### config.mk
export PLATFORM = asap7
export DESIGN_NAME = vram_scan_arbiter
export DESIGN_NICKNAME = d
export VERILOG_FILES = /design/src/rtl/vram_scan_arbiter.sv
export SDC_FILE = /design/constraint.sdc
export NUM_CORES = 1
export LEC_CHECK = 0
export BUFFER_PORTS_ARGS = -buffer_cell BUFx2_ASAP7_75t_R
export CAP_MARGIN = 10
export CORE_UTILIZATION = 53
export CORNER = BC
export DETAILED_ROUTE_END_ITERATION = 16
export MAX_ROUTING_LAYER = M5
export PLACE_DENSITY = 0.82
export SLEW_MARGIN = 20
export SYNTH_ARGS = -nofsm -noshare
export SYNTH_HDL_FRONTEND = slang
export SYNTH_SLANG_ARGS = --single-unit
### constraint.sdc
# times in ps, capacitances in fF
create_clock -name CLOCK_25M -period 300 [get_ports CLOCK_25M]
set_clock_uncertainty 20 [all_clocks]
set_input_delay 90 -clock CLOCK_25M [delete_from_list [all_inputs] [get_ports CLOCK_25M]]
set_output_delay 90 -clock CLOCK_25M [all_outputs]
set_load 10 [all_outputs]
### src/rtl/vram_scan_arbiter.sv
// vram_scan_arbiter: shares one single-port, synchronous-read pixel RAM
// between VGA scanout (absolute priority, never stalled) and a host port
// using a req/ack handshake. Read data returns to its owner through a
// 2-stage {valid, owner} tag pipeline with a fixed 3-cycle latency.
//
// Ports:
//   CLOCK_25M, RESET_N          pixel clock, async active-low reset
//   DISP_REQ/DISP_ADDR          scanout read request
//   DISP_DATA/DISP_VALID        scanout read return
//   HOST_REQ/WE/ADDR/WDATA      host access request (level, held until ACK)
//   HOST_ACK                    one-cycle grant pulse
//   HOST_RDATA/HOST_RVALID      host read return
//   HOST_STARVED                host has waited STARVE_LIMIT cycles
//   RAM_EN/WE/ADDR/WDATA/RDATA  RAM command and registered read data
module vram_scan_arbiter #(
  parameter int unsigned ADDR_W       = 13,
  parameter int unsigned DATA_W       = 12,
  parameter int unsigned STARVE_LIMIT = 1023
) (
  input  logic              CLOCK_25M,
  input  logic              RESET_N,
  input  logic              DISP_REQ,
  input  logic [ADDR_W-1:0] DISP_ADDR,
  output logic [DATA_W-1:0] DISP_DATA,
  output logic              DISP_VALID,
  input  logic              HOST_REQ,
  input  logic              HOST_WE,
  input  logic [ADDR_W-1:0] HOST_ADDR,
  input  logic [DATA_W-1:0] HOST_WDATA,
  output logic              HOST_ACK,
  output logic [DATA_W-1:0] HOST_RDATA,
  output logic              HOST_RVALID,
  output logic              HOST_STARVED,
  output logic              RAM_EN,
  output logic              RAM_WE,
  output logic [ADDR_W-1:0] RAM_ADDR,
  output logic [DATA_W-1:0] RAM_WDATA,
  input  logic [DATA_W-1:0] RAM_RDATA
);

  localparam int unsigned WAIT_W = 10;
  localparam logic [WAIT_W-1:0] STARVE_MAX = WAIT_W'(STARVE_LIMIT);

  typedef enum logic [0:0] {
    IDLE  = 1'b0,
    ACKED = 1'b1
  } state_t;

  // Return-path tag: valid read in flight, and whether the host owns it.
  typedef struct packed {
    logic valid;
    logic host;
  } tag_t;

  state_t            state, state_nxt;
  logic [WAIT_W-1:0] wait_cnt, wait_cnt_nxt;
  tag_t              tag_s1, tag_s2, tag_s1_nxt;
  logic              host_grant_c;
  logic              ram_en_nxt, ram_we_nxt;
  logic [ADDR_W-1:0] ram_addr_nxt;
  logic [DATA_W-1:0] ram_wdata_nxt;

  // Arbitration, handshake FSM and starvation counter next-state logic.
  always_comb begin
    state_nxt     = state;
    wait_cnt_nxt  = wait_cnt;
    host_grant_c  = 1'b0;
    tag_s1_nxt    = '0;
    ram_en_nxt    = 1'b0;
    ram_we_nxt    = 1'b0;
    ram_addr_nxt  = RAM_ADDR;
    ram_wdata_nxt = RAM_WDATA;

    case (state)
      IDLE: begin
        if (HOST_REQ && !DISP_REQ) begin
          host_grant_c = 1'b1;
          state_nxt    = ACKED;
          wait_cnt_nxt = '0;
        end else if (HOST_REQ) begin
          if (wait_cnt != STARVE_MAX) wait_cnt_nxt = wait_cnt + WAIT_W'(1);
        end else begin
          wait_cnt_nxt = '0;
        end
      end
      ACKED:   state_nxt = IDLE;
      default: state_nxt = IDLE;
    endcase

    if (DISP_REQ) begin
      ram_en_nxt       = 1'b1;
      ram_addr_nxt     = DISP_ADDR;
      tag_s1_nxt.valid = 1'b1;
      tag_s1_nxt.host  = 1'b0;
    end else if (host_grant_c) begin
      ram_en_nxt       = 1'b1;
      ram_we_nxt       = HOST_WE;
      ram_addr_nxt     = HOST_ADDR;
      ram_wdata_nxt    = HOST_WDATA;
      tag_s1_nxt.valid = !HOST_WE;
      tag_s1_nxt.host  = 1'b1;
    end
  end

  // State, RAM command, tag pipeline and return-data registers.
  always_ff @(posedge CLOCK_25M or negedge RESET_N) begin
    if (!RESET_N) begin
      state        <= IDLE;
      wait_cnt     <= '0;
      tag_s1       <= '0;
      tag_s2       <= '0;
      RAM_EN       <= 1'b0;
      RAM_WE       <= 1'b0;
      RAM_ADDR     <= '0;
      RAM_WDATA    <= '0;
      HOST_ACK     <= 1'b0;
      HOST_STARVED <= 1'b0;
      DISP_VALID   <= 1'b0;
      DISP_DATA    <= '0;
      HOST_RVALID  <= 1'b0;
      HOST_RDATA   <= '0;
    end else begin
      state        <= state_nxt;
      wait_cnt     <= wait_cnt_nxt;
      tag_s1       <= tag_s1_nxt;
      tag_s2       <= tag_s1;
      RAM_EN       <= ram_en_nxt;
      RAM_WE       <= ram_we_nxt;
      RAM_ADDR     <= ram_addr_nxt;
      RAM_WDATA    <= ram_wdata_nxt;
      HOST_ACK     <= host_grant_c;
      // Registered from the next count so it tracks wait_cnt cycle-exactly.
      HOST_STARVED <= (wait_cnt_nxt == STARVE_MAX);
      DISP_VALID   <= tag_s2.valid && !tag_s2.host;
      HOST_RVALID  <= tag_s2.valid && tag_s2.host;
      if (tag_s2.valid && !tag_s2.host) DISP_DATA  <= RAM_RDATA;
      if (tag_s2.valid && tag_s2.host)  HOST_RDATA <= RAM_RDATA;
    end
  end

endmodule

Word level (Yosys, flattened, before mapping)
Index checks and enable logic that the tools add are counted.

storage, ports and cells
  output and inout port bits = 55
  input port bits = 55
  flip-flop bits (word level) = 70

cells by class
  muxes and demuxes = 15
  reduce and logical (&&, ||, !) cells = 8
  eq/ne operators = 2
  $add $sub $neg = 1
  bitwise operators = 2

operator list
  kind                   count
  $mux 10                4
  $mux 13                2
  $add 10x1->10 const B  1
  $eq 10x10->1 const B   1
  $ne 10x10->1 const B   1
  $mux 1                 6
  $mux 2                 2
  $logic_and 1x1->1      3
  $logic_not 1->1        3
  $not 1->1              2
  $pmux 1 s2             1
  $reduce_and 2->1       1
  $reduce_bool 2->1      1

Logic depth before layout (Yosys ltp)
Gate-level depths: netlist of the first run.

  depth in word-level cells = 6
  depth in mapped cells = 7

Worst setup path after synthesis of the first run
No wires, ideal clock.

  kind = in2reg
  start = input port DISP_REQ
  end = register HOST_STARVED
  setup time = 14.9 ps
  data arrival time = 209.2 ps
  required time = 265.1 ps
  cell stages on the path = 6
  slack = 55.9 ps
  path through = BUFx12f > AND3x1 > BUFx2 > AO32x1 > AND4x2 > AND4x2

on the way
  word-level cells in the longest chain between the ends = 5

ends and longest elaborated chain
  item                    line  RTL
  start: declaration      22    input logic DISP_REQ,
  $logic_not 1->1         76    if (HOST_REQ && !DISP_REQ) begin
  $logic_and 1x1->1       76
  $mux 10                 76
  $mux 10                 74    case (state)
  $eq 10x10->1            133   HOST_STARVED <= (wait_cnt_nxt == STARVE_MAX);
  end signal: assignment  133
  end: declaration        33    output logic HOST_STARVED,

Every way passes these cells.
A chain may end at the register's enable or synchronous reset.

Worst setup path after layout of the first run
  start = register HOST_ACK
  end = output port HOST_ACK

RTL lines
  item                      line  RTL
  start: declaration        30    output logic HOST_ACK,
  start signal: assignment  131   HOST_ACK <= host_grant_c;

No word-level cell between the ends.

==> summary.txt, run 1 <==
Run status
  – Outcome: finished clean

Min path
  – Hold WC Path Type: reg -> reg

STA
  – Worst slew margin: 71.47%
  – Final hold violation count: 0
  – RSZ-0062 raised after global routing: false
  – FMAX: 3598 MHz
  – Tmin final: 277.9 ps
  – Slew Viols, Final: 0
  – Setup-failing EPs final: 0
  – Slew @ Worst Pin: 91.29 ps
  – Tcrit/Tclk final: 92.65%
  – Final TNS setup: 0 ps

Route
  – Vias/cell: 5.863
  – Via Count: 3471
  – DRC viols: 0
  – Drt first-iter violations: 81
  – Wire per inst: 1.578 microns
  – Drt total wl: 934 microns
  – Initial DRT Pass Iterations: 4
  – Final ANT Viol Nets: 0

Finish
  – Commonest non-fill, non-tap cell in the layout: BUFx2
  – Area delta synth->final: 27.50%
  – Nets: 573
  – Most frequent cells in the layout: BUFx2, AO21x1, DFFASRHQNx1, TIEHIx1, INVx1
  – # fillers: 519
  – Antenna Cells: 0
  – Ratio of cells with drive above 1 in the final layout: 34.29%

Global routing
  – Total gr overflow: 0
  – First-pass GRT wire length: 1.554 mm
  – Vias in the first global route: 3449
  – Largest net degree at the start of global routing: 37
  – Overall Global Routing Usage: 11.51%

Power and ir drop
  – Internal: 572.6 uW
  – Switching power of the nets: 382.3 uW
  – Overall power: 955.0 uW
  – Cell area power density: 15340 nW/um^2
  – Worst vdd ir: 4.579 mV
  – Switch share: 40.03%
  – Combinational share of power: 36.6%
  – Seq pwr share: 35.5%
  – Clock power share: 27.9%
  – Leak: 27.88 nW

CTS
  – Total CTS buffers: 9
  – Worst-path clk slew: 25 ps
  – CTS tree: built
  – Clk buf depth: 2
  – CTS Sinks: 68
  – Root Buffer: BUFx2
  – CTS H-tree lvls: 3
  – Hold_buf cts: 0
  – Post-CTS setup buffers: 0
  – Clock latency on the worst-skew pair: 45 ps
  – Post_cts resized: 0

Yosys
  – Avg Inst Size Synth: 0.1436 sq um
  – Post-synthesis sequential element count: 68
  – Synthesis warning total: 1
  – Main synth FF type: DFFASRHQNx1
  – Cell count after synthesis: 340
  – Largest area contributor in the netlist: DFFASRHQNx1
  – Post-synth ARST share: 100.0%
  – Post-synthesis cell type count: 32
  – Mapped Area: 48.83 sq um
  – Synth area leaders: DFFASRHQNx1, AO21x1, INVx1, AND2x2, NOR2x1
  – Post-synthesis sequential area ratio: 52.79%
  – Post-synth top area share: 52.79%

Flow run
  – Max-cap violation count: 0

Placement
  – Post-DP HPWL: 732.9 microns
  – IO Port Bufs: 109
  – Final GP Congestion: 0.5583

Worst setup path
  – Worst Path Required: 190 ps
  – Critical Path Fanout Max: 8
  – Critical Path AT: 168 ps
  – Worst Path Class, Setup: reg -> out
  – CP Capture Type: output pin
  – CP Launch Type: flop

Floorplan
  – Die height: 11.60 microns
  – Num rows: 35
  – Total die area: 134.5 sq um
  – I/O pin count: 110
  – Core ar.: 90.32 sq um
  – Initial core utilization: 54.06%
  – DIE WIDTH: 11.60 microns
==> Yosys cell counts, types with 2 or more instances <==
master and n:
OA21x2 6, NAND2x1 5, AND4x2 3, OR4x1 2
NAND3x1 2, BUFx12f 4, AO22x1 2, AND3x1 12
OR3x1 5, OR5x2 2, AOI21x1 4, OAI21x1 4
DFFASRHQNx1 68, XNOR2x1 2, AO21x1 69, BUFx2 13
BUFx6f 2, OR5x1 2, INVx1 66, AND2x2 28
OR4x2 2, NOR2x1 27
==> path summary, 6_finish.rpt <==
path / depth (start not counted) / to / from / slack, ps
max reg2reg: 5 / HOST_STARVED / wait_cnt[0] / 48
max in group asynchronous: 2 / RAM_ADDR[0] / RESET_N / 156
max: 2 / HOST_ACK / HOST_ACK / 22
min: 1 / tag_s2[1] / tag_s1[1] / 9
min in group asynchronous: 1 / RAM_WDATA[3] / RESET_N / 34
min reg2reg: 1 / tag_s2[1] / tag_s1[1] / 9
==> registers in the layout, summed over array words and instances (netlist names) <==
name / flops
wait_cnt: 10
tag_s1: 1
RAM_ADDR: 13
RAM_EN: 1
RAM_WE: 1
DISP_DATA: 12
HOST_RVALID: 1
HOST_ACK: 1
RAM_WDATA: 12
tag_s2: 2
DISP_VALID: 1
HOST_RDATA: 12
HOST_STARVED: 1
==> power groups by stage <==
stage          logic, mW  registers, mW  clock network [mW]
2_1_floorplan      0.274          0.343                   0
3_3_place_gp       0.347          0.346                   0
3_5_place_dp       0.350          0.347                   0
4_1_cts            0.351          0.339               0.269
5_1_grt            0.362          0.342               0.279
6_report           0.349          0.339               0.266
==> stage by stage <==
| stage | area [sq um] | std cells | util [%] | hold slack [ps] | setup slack, ps |
|---|---|---|---|---|---|
| 6_report | 62.26 | 592 | 68.93 | 8.616 | 22.06 |
| 5_1_grt | 62.26 | 592 | 68.93 | 9.247 | 14.16 |
| 4_1_cts | 62.26 | 592 | 68.93 | 8.760 | 19.93 |
| 3_5_place_dp | 60.39 | 577 | 66.86 | 11.51 | 44.05 |
| 3_3_place_gp | 60.39 | 577 | 66.86 | 10.95 | 44.94 |
| 2_1_floorplan | 51.76 | 407 | - | 10.83 | 55.92 |
==> layer usage <==
metal / track usage [%] / up-vias / wire length [microns]
M1: - / 1364 / -
M2: 19.60 / 1821 / 332
M3: 17.30 / 232 / 439
M4: 3.695 / 54 / 120
M5: 2.969 / 0 / 41
M6: - / 0 / 0
M7: - / - / 0
==> cell type report <==
class / instances / area, sq um / area share (%)
sequential: 68 / 25.78 / 41.41
multi-input combinational: 185 / 17.77 / 28.55
timing repair buffer: 119 / 8.879 / 14.26
tie: 68 / 2.974 / 4.778
inverter: 67 / 2.945 / 4.731
tap: 70 / 2.041 / 3.279
clock buffer: 14 / 1.764 / 2.834
clock inverter: 1 / 0.1021 / 0.1639
==> logic make-up (layout without fill, tap and decap cells) <==
family | after synthesis | after routing | share of synthesized area (%)
other cells | 1 | 68 | 0.08958
compound gates | 89 | 89 | 17.20
flops | 68 | 68 | 52.79
simple gates | 94 | 94 | 18.48
buf+inv | 86 | 201 | 10.72
xor+xnor | 2 | 2 | 0.7166
==> critical path: stages, from the launching register on <==
cell and delay, ps:
DFFASRHQNx1 66, INVx2 23, BUFx2 31
(Power assumes the default switching activity.)
==> inputs of run 2 (changes only) <==
--- a/config.mk
+++ b/config.mk
@@ -7,11 +7,11 @@
 export LEC_CHECK = 0
 export BUFFER_PORTS_ARGS = -buffer_cell BUFx2_ASAP7_75t_R
 export CAP_MARGIN = 10
-export CORE_UTILIZATION = 53
+export CORE_UTILIZATION = 48
 export CORNER = BC
 export DETAILED_ROUTE_END_ITERATION = 16
 export MAX_ROUTING_LAYER = M5
-export PLACE_DENSITY = 0.82
+export PLACE_DENSITY = 0.78
 export SLEW_MARGIN = 20
 export SYNTH_ARGS = -nofsm -noshare
 export SYNTH_HDL_FRONTEND = slang
==> constraint.sdc (replaced) <==
# times in ps, capacitances in fF
create_clock -name CLOCK_25M -period 248 [get_ports CLOCK_25M]
set_clock_uncertainty 20 [all_clocks]
set_input_delay 74.4 -clock CLOCK_25M [delete_from_list [all_inputs] [get_ports CLOCK_25M]]
set_output_delay 74.4 -clock CLOCK_25M [all_outputs]
set_load 10 [all_outputs]
==> summary.txt, run 2 (synthesis gave the netlist of run 1 again) <==
Placement
  – DP Area: 61.21 sq um
  – Final GP Congestion: 0.5722
  – IO Port Bufs: 109
  – Post-DP HPWL: 764.7 microns
  – Placed cells: 587

Worst setup path
  – Critical Path AT: 255 ps
  – CP Launch Type: flop
  – CP Capture Type: flop
  – R2R depth: 5
  – Worst R2R End: HOST_STARVED
  – Crit path capture: HOST_STARVED
  – Critical Path Max Stage Delay: 54 ps
  – CP Launch Point: wait_cnt[3]
  – Critical Path Fanout Max: 8
  – Cell count along the critical path: 5
  – Worst reg2reg path startpoint: wait_cnt[3]
  – Slowest stage cell, crit path: DFFASRHQNx1
  – Reg-to-reg slack, setup: 8 ps
  – CP Cell Sequence: OR4x1 > NOR3x2 > AO32x1 > AND4x2 > AND4x2
  – Worst Path Buf+Inv: 0
  – Worst Path Class, Setup: reg -> reg
  – Cell mode on critical path: AND4x2
  – Worst Path Required: 263 ps
  – CP top delay family: simple AND/OR/NAND/NOR gates

Global routing
  – Vias in the first global route: 3485
  – Overall Global Routing Usage: 11.06%
  – Total gr overflow: 0
  – Largest net degree at the start of global routing: 26
  – First-pass GRT wire length: 1.623 mm

Finish
  – FF/Latch Area: 25.78 sq um
  – Final cell count without fillers: 602
  – Ratio of cells with drive above 1 in the final layout: 35.04%
  – # fillers: 545
  – Finished layout cell area: 62.68 sq um
  – Nets: 580
  – Antenna Cells: 0
  – Area of the multi-input gates: 17.77 sq um
  – Area delta synth->final: 28.37%
  – Post-Route Utilization: 62.47%
  – Max reg flops: 13
  – Commonest non-fill, non-tap cell in the layout: BUFx2
  – Most frequent cells in the layout: BUFx2, AO21x1, DFFASRHQNx1, TIEHIx1, INVx1
  – Largest register by flop count: RAM_ADDR

STA
  – Slew Viols, Final: 0
  – FMAX: 4172 MHz
  – RSZ-0062 raised after global routing: false
  – Tcrit/Tclk final: 96.65%
  – Tmin final: 239.7 ps
  – Setup-failing EPs final: 0
  – Final TNS setup: 0 ps
  – Slew @ Worst Pin: 88.58 ps
  – Worst slew margin: 72.32%
  – Final hold violation count: 0

CTS
  – CTS H-tree lvls: 3
  – Clock latency on the worst-skew pair: 45 ps
  – CTS Sinks: 68
  – Post_cts resized: 0
  – Worst-path clk slew: 24 ps
  – Clk buf depth: 2
  – Total CTS buffers: 9
  – Root Buffer: BUFx2
  – CTS tree: built

Floorplan
  – DIE WIDTH: 12.09 microns
  – Total die area: 146.0 sq um
  – Num rows: 37
  – I/O pin count: 110
  – Die height: 12.09 microns
  – Core ar.: 100.3 sq um
  – Initial core utilization: 48.66%

Power and ir drop
  – Overall power: 1.091 mW
  – Worst vdd ir: 6.405 mV
  – Cell area power density: 17410 nW/um^2
  – Leak: 28.41 nW

Route
  – Top layer reached by signal wires: M5
  – Final ANT Viol Nets: 0
  – Drt total wl: 973 microns
  – Via Count: 3550
  – Initial DRT Pass Iterations: 4
  – Wire per inst: 1.616 microns
  – DRC viols: 0
  – Vias/cell: 5.897
  – M3 Wirelength: 452 microns
  – M4 WL post-DR: 101 microns
  – Drt first-iter violations: 100
  – M2 Routed Length: 373 microns

Min path
  – Hold Startpoint: tag_s1[1]
  – Hold WC Path Type: reg -> reg

Flow run
  – Max-cap violation count: 0

Run status
  – Outcome: finished clean
==> run 2: cell types whose count changed in the layout (fill, tap and decap cells not counted), sizes merged <==
cell  before  now
BUF      133  139
==> run 2: worst reg2reg max path, stage by stage (launching register included) <==
cell         delay, ps
DFFASRHQNx1         54
OR4x1               52
NOR3x2              26
AO32x1              26
AND4x2              26
AND4x2              25
==> run 2: routing by layer <==
metal  vias to the layer above  global-route usage [%]
M6                           0                       -
M4                          61                   2.918
M7                           -                       -
M2                        1872                   19.51
M5                           0                   3.857
M3                         239                   15.81
M1                        1378                       -
==> run 2: cell type report <==
class	instances	share of cell area (%)
Clock inverter	1	0.1163
Timing Repair Buffer	126	15.42
Inverter	67	4.699
Tap cell	74	3.443
Sequential cell	68	41.13
Clock buffer	13	2.094
Tie cell	68	4.745
Multi-Input combinational cell	185	28.36
==> run 2: worst min path at each step <==
stage | end | slack (ps) | cells after the start
after floorplan | tag_s2[1] | 11 | 1
after global placement | tag_s2[1] | 11 | 1
after detailed placement | tag_s2[1] | 11 | 1
after CTS | tag_s2[1] | 11 | 1
after global routing | tag_s1[1] | 10 | 2
final | tag_s2[1] | 11 | 1
==> run 2: repair_timing <==
item	CTS	global route
hold buffers	0	0
setup buffers	1	0
endpoints found under the setup margin	1	0
==> run 2: through the flow <==
stage                     hold slack (ps)  setup slack [ps]
after global routing                10.39             4.781
final                               11.29             8.300
after floorplan                     10.83             19.19
after detailed placement            11.27             7.943
after CTS                           11.34             9.878
after global placement              11.07             10.81
==> run 2: where the power goes <==
group          internal, mW  switching, mW  leakage (nW)
Sequential            0.380         0.0281          7.66
Clock                 0.118          0.136          1.02
Combinational         0.138          0.291          19.7
==> inputs of run 3 (changes only) <==
--- a/config.mk
+++ b/config.mk
@@ -12,6 +12,8 @@
 export DETAILED_ROUTE_END_ITERATION = 16
 export MAX_ROUTING_LAYER = M5
 export PLACE_DENSITY = 0.78
+export REMOVE_ABC_BUFFERS = 1
+export SKIP_LAST_GASP = 1
 export SLEW_MARGIN = 20
 export SYNTH_ARGS = -nofsm -noshare
 export SYNTH_HDL_FRONTEND = slang
==> summary.txt, run 3 (synthesis gave the netlist of run 1 again) <==
Finish
  – Antenna Cells: 0
  – Largest register by flop count: RAM_ADDR
  – Area delta synth->final: 28.91%
  – Nets: 583
  – # fillers: 578
  – Finished layout cell area: 62.94 sq um
  – Ratio of cells with drive above 1 in the final layout: 35.53%
  – Max reg flops: 13
  – Commonest non-fill, non-tap cell in the layout: BUFx2
  – Most frequent cells in the layout: BUFx2, AO21x1, DFFASRHQNx1, TIEHIx1, INVx1
  – Post-Route Utilization: 62.73%

STA
  – Final hold violation count: 0
  – Tcrit/Tclk final: 96.82%
  – RSZ-0062 raised after global routing: false
  – FMAX: 4165 MHz
  – Worst slew margin: 73.76%
  – Worst Slack Setup Final: 7.876 ps
  – Tmin final: 240.1 ps
  – Final TNS setup: 0 ps
  – Slew @ Worst Pin: 83.97 ps
  – Slew Viols, Final: 0
  – Setup-failing EPs final: 0

Route
  – M4 WL post-DR: 120 microns
  – Initial DRT Pass Iterations: 4
  – Drt first-iter violations: 141
  – M3 Wirelength: 423 microns
  – Via Count: 3512
  – Top layer reached by signal wires: M5
  – Drt total wl: 950 microns
  – M2 Routed Length: 362 microns
  – DRC viols: 0
  – Wire per inst: 1.568 microns
  – Vias/cell: 5.795
  – Final ANT Viol Nets: 0

Placement
  – Post-DP HPWL: 741.1 microns
  – DP Area: 61.47 sq um
  – Post-Place Worst Slack: 13.76 ps
  – Final GP Congestion: 0.5720
  – IO Port Bufs: 109

Power and ir drop
  – Clock power share: 23.2%
  – Leak: 28.76 nW
  – Internal: 624.0 uW
  – Combinational share of power: 39.3%
  – Switching power of the nets: 464.8 uW
  – Overall power: 1.089 mW
  – Switch share: 42.69%
  – Seq pwr share: 37.5%
  – Worst vdd ir: 6.544 mV
  – Cell area power density: 17300 nW/um^2

Global routing
  – Total gr overflow: 0
  – Vias in the first global route: 3390
  – Largest net degree at the start of global routing: 26
  – First-pass GRT wire length: 1.601 mm
  – Overall Global Routing Usage: 10.85%

Floorplan
  – Initial core utilization: 48.66%
  – Num rows: 37
  – DIE WIDTH: 12.09 microns
  – Core ar.: 100.3 sq um
  – Die height: 12.09 microns
  – Total die area: 146.0 sq um
  – I/O pin count: 110

Min path
  – Worst Hold Depth: 1
  – Hold WC Path Type: reg -> reg
  – Hold path endpoint: tag_s2[1]
  – Hold Startpoint: tag_s1[1]

CTS
  – CTS Sinks: 68
  – Worst-path clk slew: 25 ps
  – Post_cts resized: 0
  – Clk buf depth: 2
  – Root Buffer: BUFx2
  – CTS H-tree lvls: 3
  – CTS tree: built
  – Clock latency on the worst-skew pair: 46 ps
  – Total CTS buffers: 9

Worst setup path
  – CP Launch Type: flop
  – R2R depth: 5
  – CP Capture Type: output pin
  – Worst Path Class, Setup: reg -> out
  – Critical Path AT: 146 ps
  – Worst reg2reg path startpoint: wait_cnt[3]
  – Worst R2R End: HOST_STARVED
  – Critical Path Fanout Max: 8
  – Reg-to-reg slack, setup: 11 ps
  – Worst Path Required: 154 ps

Flow run
  – Max-cap violation count: 0

Run status
  – Outcome: finished clean
==> run 3: cell types whose count changed in the layout (fill, tap and decap cells not counted), sizes merged <==
cell	delta
BUF	+2
INV	+2
==> run 3: final cells by class <==
class | instances | area, sq um | area share, %
clock buffer | 12 | 1.137 | 1.807
inverter | 67 | 2.945 | 4.679
tie | 68 | 2.974 | 4.726
clock inverter | 3 | 0.2479 | 0.3938
multi-input combinational | 185 | 17.77 | 28.24
sequential | 68 | 25.78 | 40.95
tap | 74 | 2.158 | 3.428
timing repair buffer | 129 | 9.929 | 15.77
==> run 3: repair_timing <==
| action | 4_1_cts | 5_1_grt |
|---|---|---|
| setup buffers | 1 | 0 |
| hold endpoints to repair | 0 | 0 |
| hold buffers | 0 | 0 |
| endpoints found under the setup margin | 1 | 0 |
==> run 3: layer usage <==
metal  global-route usage, %  vias to the layer above
M1                         -                     1385
M2                     19.83                     1825
M3                     14.78                      247
M4                     3.702                       55
M5                     3.130                        0
M6                         -                        0
M7                         -                        -
==> run 3: how the worst max path moves through the flow <==
stage / slack [ps] / cells past startpoint / start / end
after floorplan: -4 / 3 / DISP_REQ / RAM_WDATA[0]
after global placement: 15 / 6 / DISP_REQ / HOST_STARVED
after detailed placement: 14 / 6 / DISP_REQ / HOST_STARVED
after CTS: 8 / 2 / HOST_ACK / HOST_ACK
after global routing: 1 / 2 / HOST_ACK / HOST_ACK
final: 8 / 2 / HOST_ACK / HOST_ACK
==> run 3: metrics by stage <==
step / std cells / hold WS (ps)
after floorplan: 388 / 10.83
after global placement: 590 / 10.93
after detailed placement: 590 / 12.22
after CTS: 606 / 11.26
after global routing: 606 / 8.549
final: 606 / 10.50
==> run 3: power by group through the flow <==
stage	combinational [mW]	clock (mW)	sequential (mW)
floorplan	0.315	0	0.418
global placement	0.425	0	0.418
detailed placement	0.429	0	0.419
CTS	0.431	0.255	0.408
global route	0.444	0.270	0.411
finish	0.428	0.253	0.408
==> run 3: critical path, stage by stage, from the launching register on <==
cell and delay (ps):
DFFASRHQNx1 50, INVx2 17, BUFx2 30
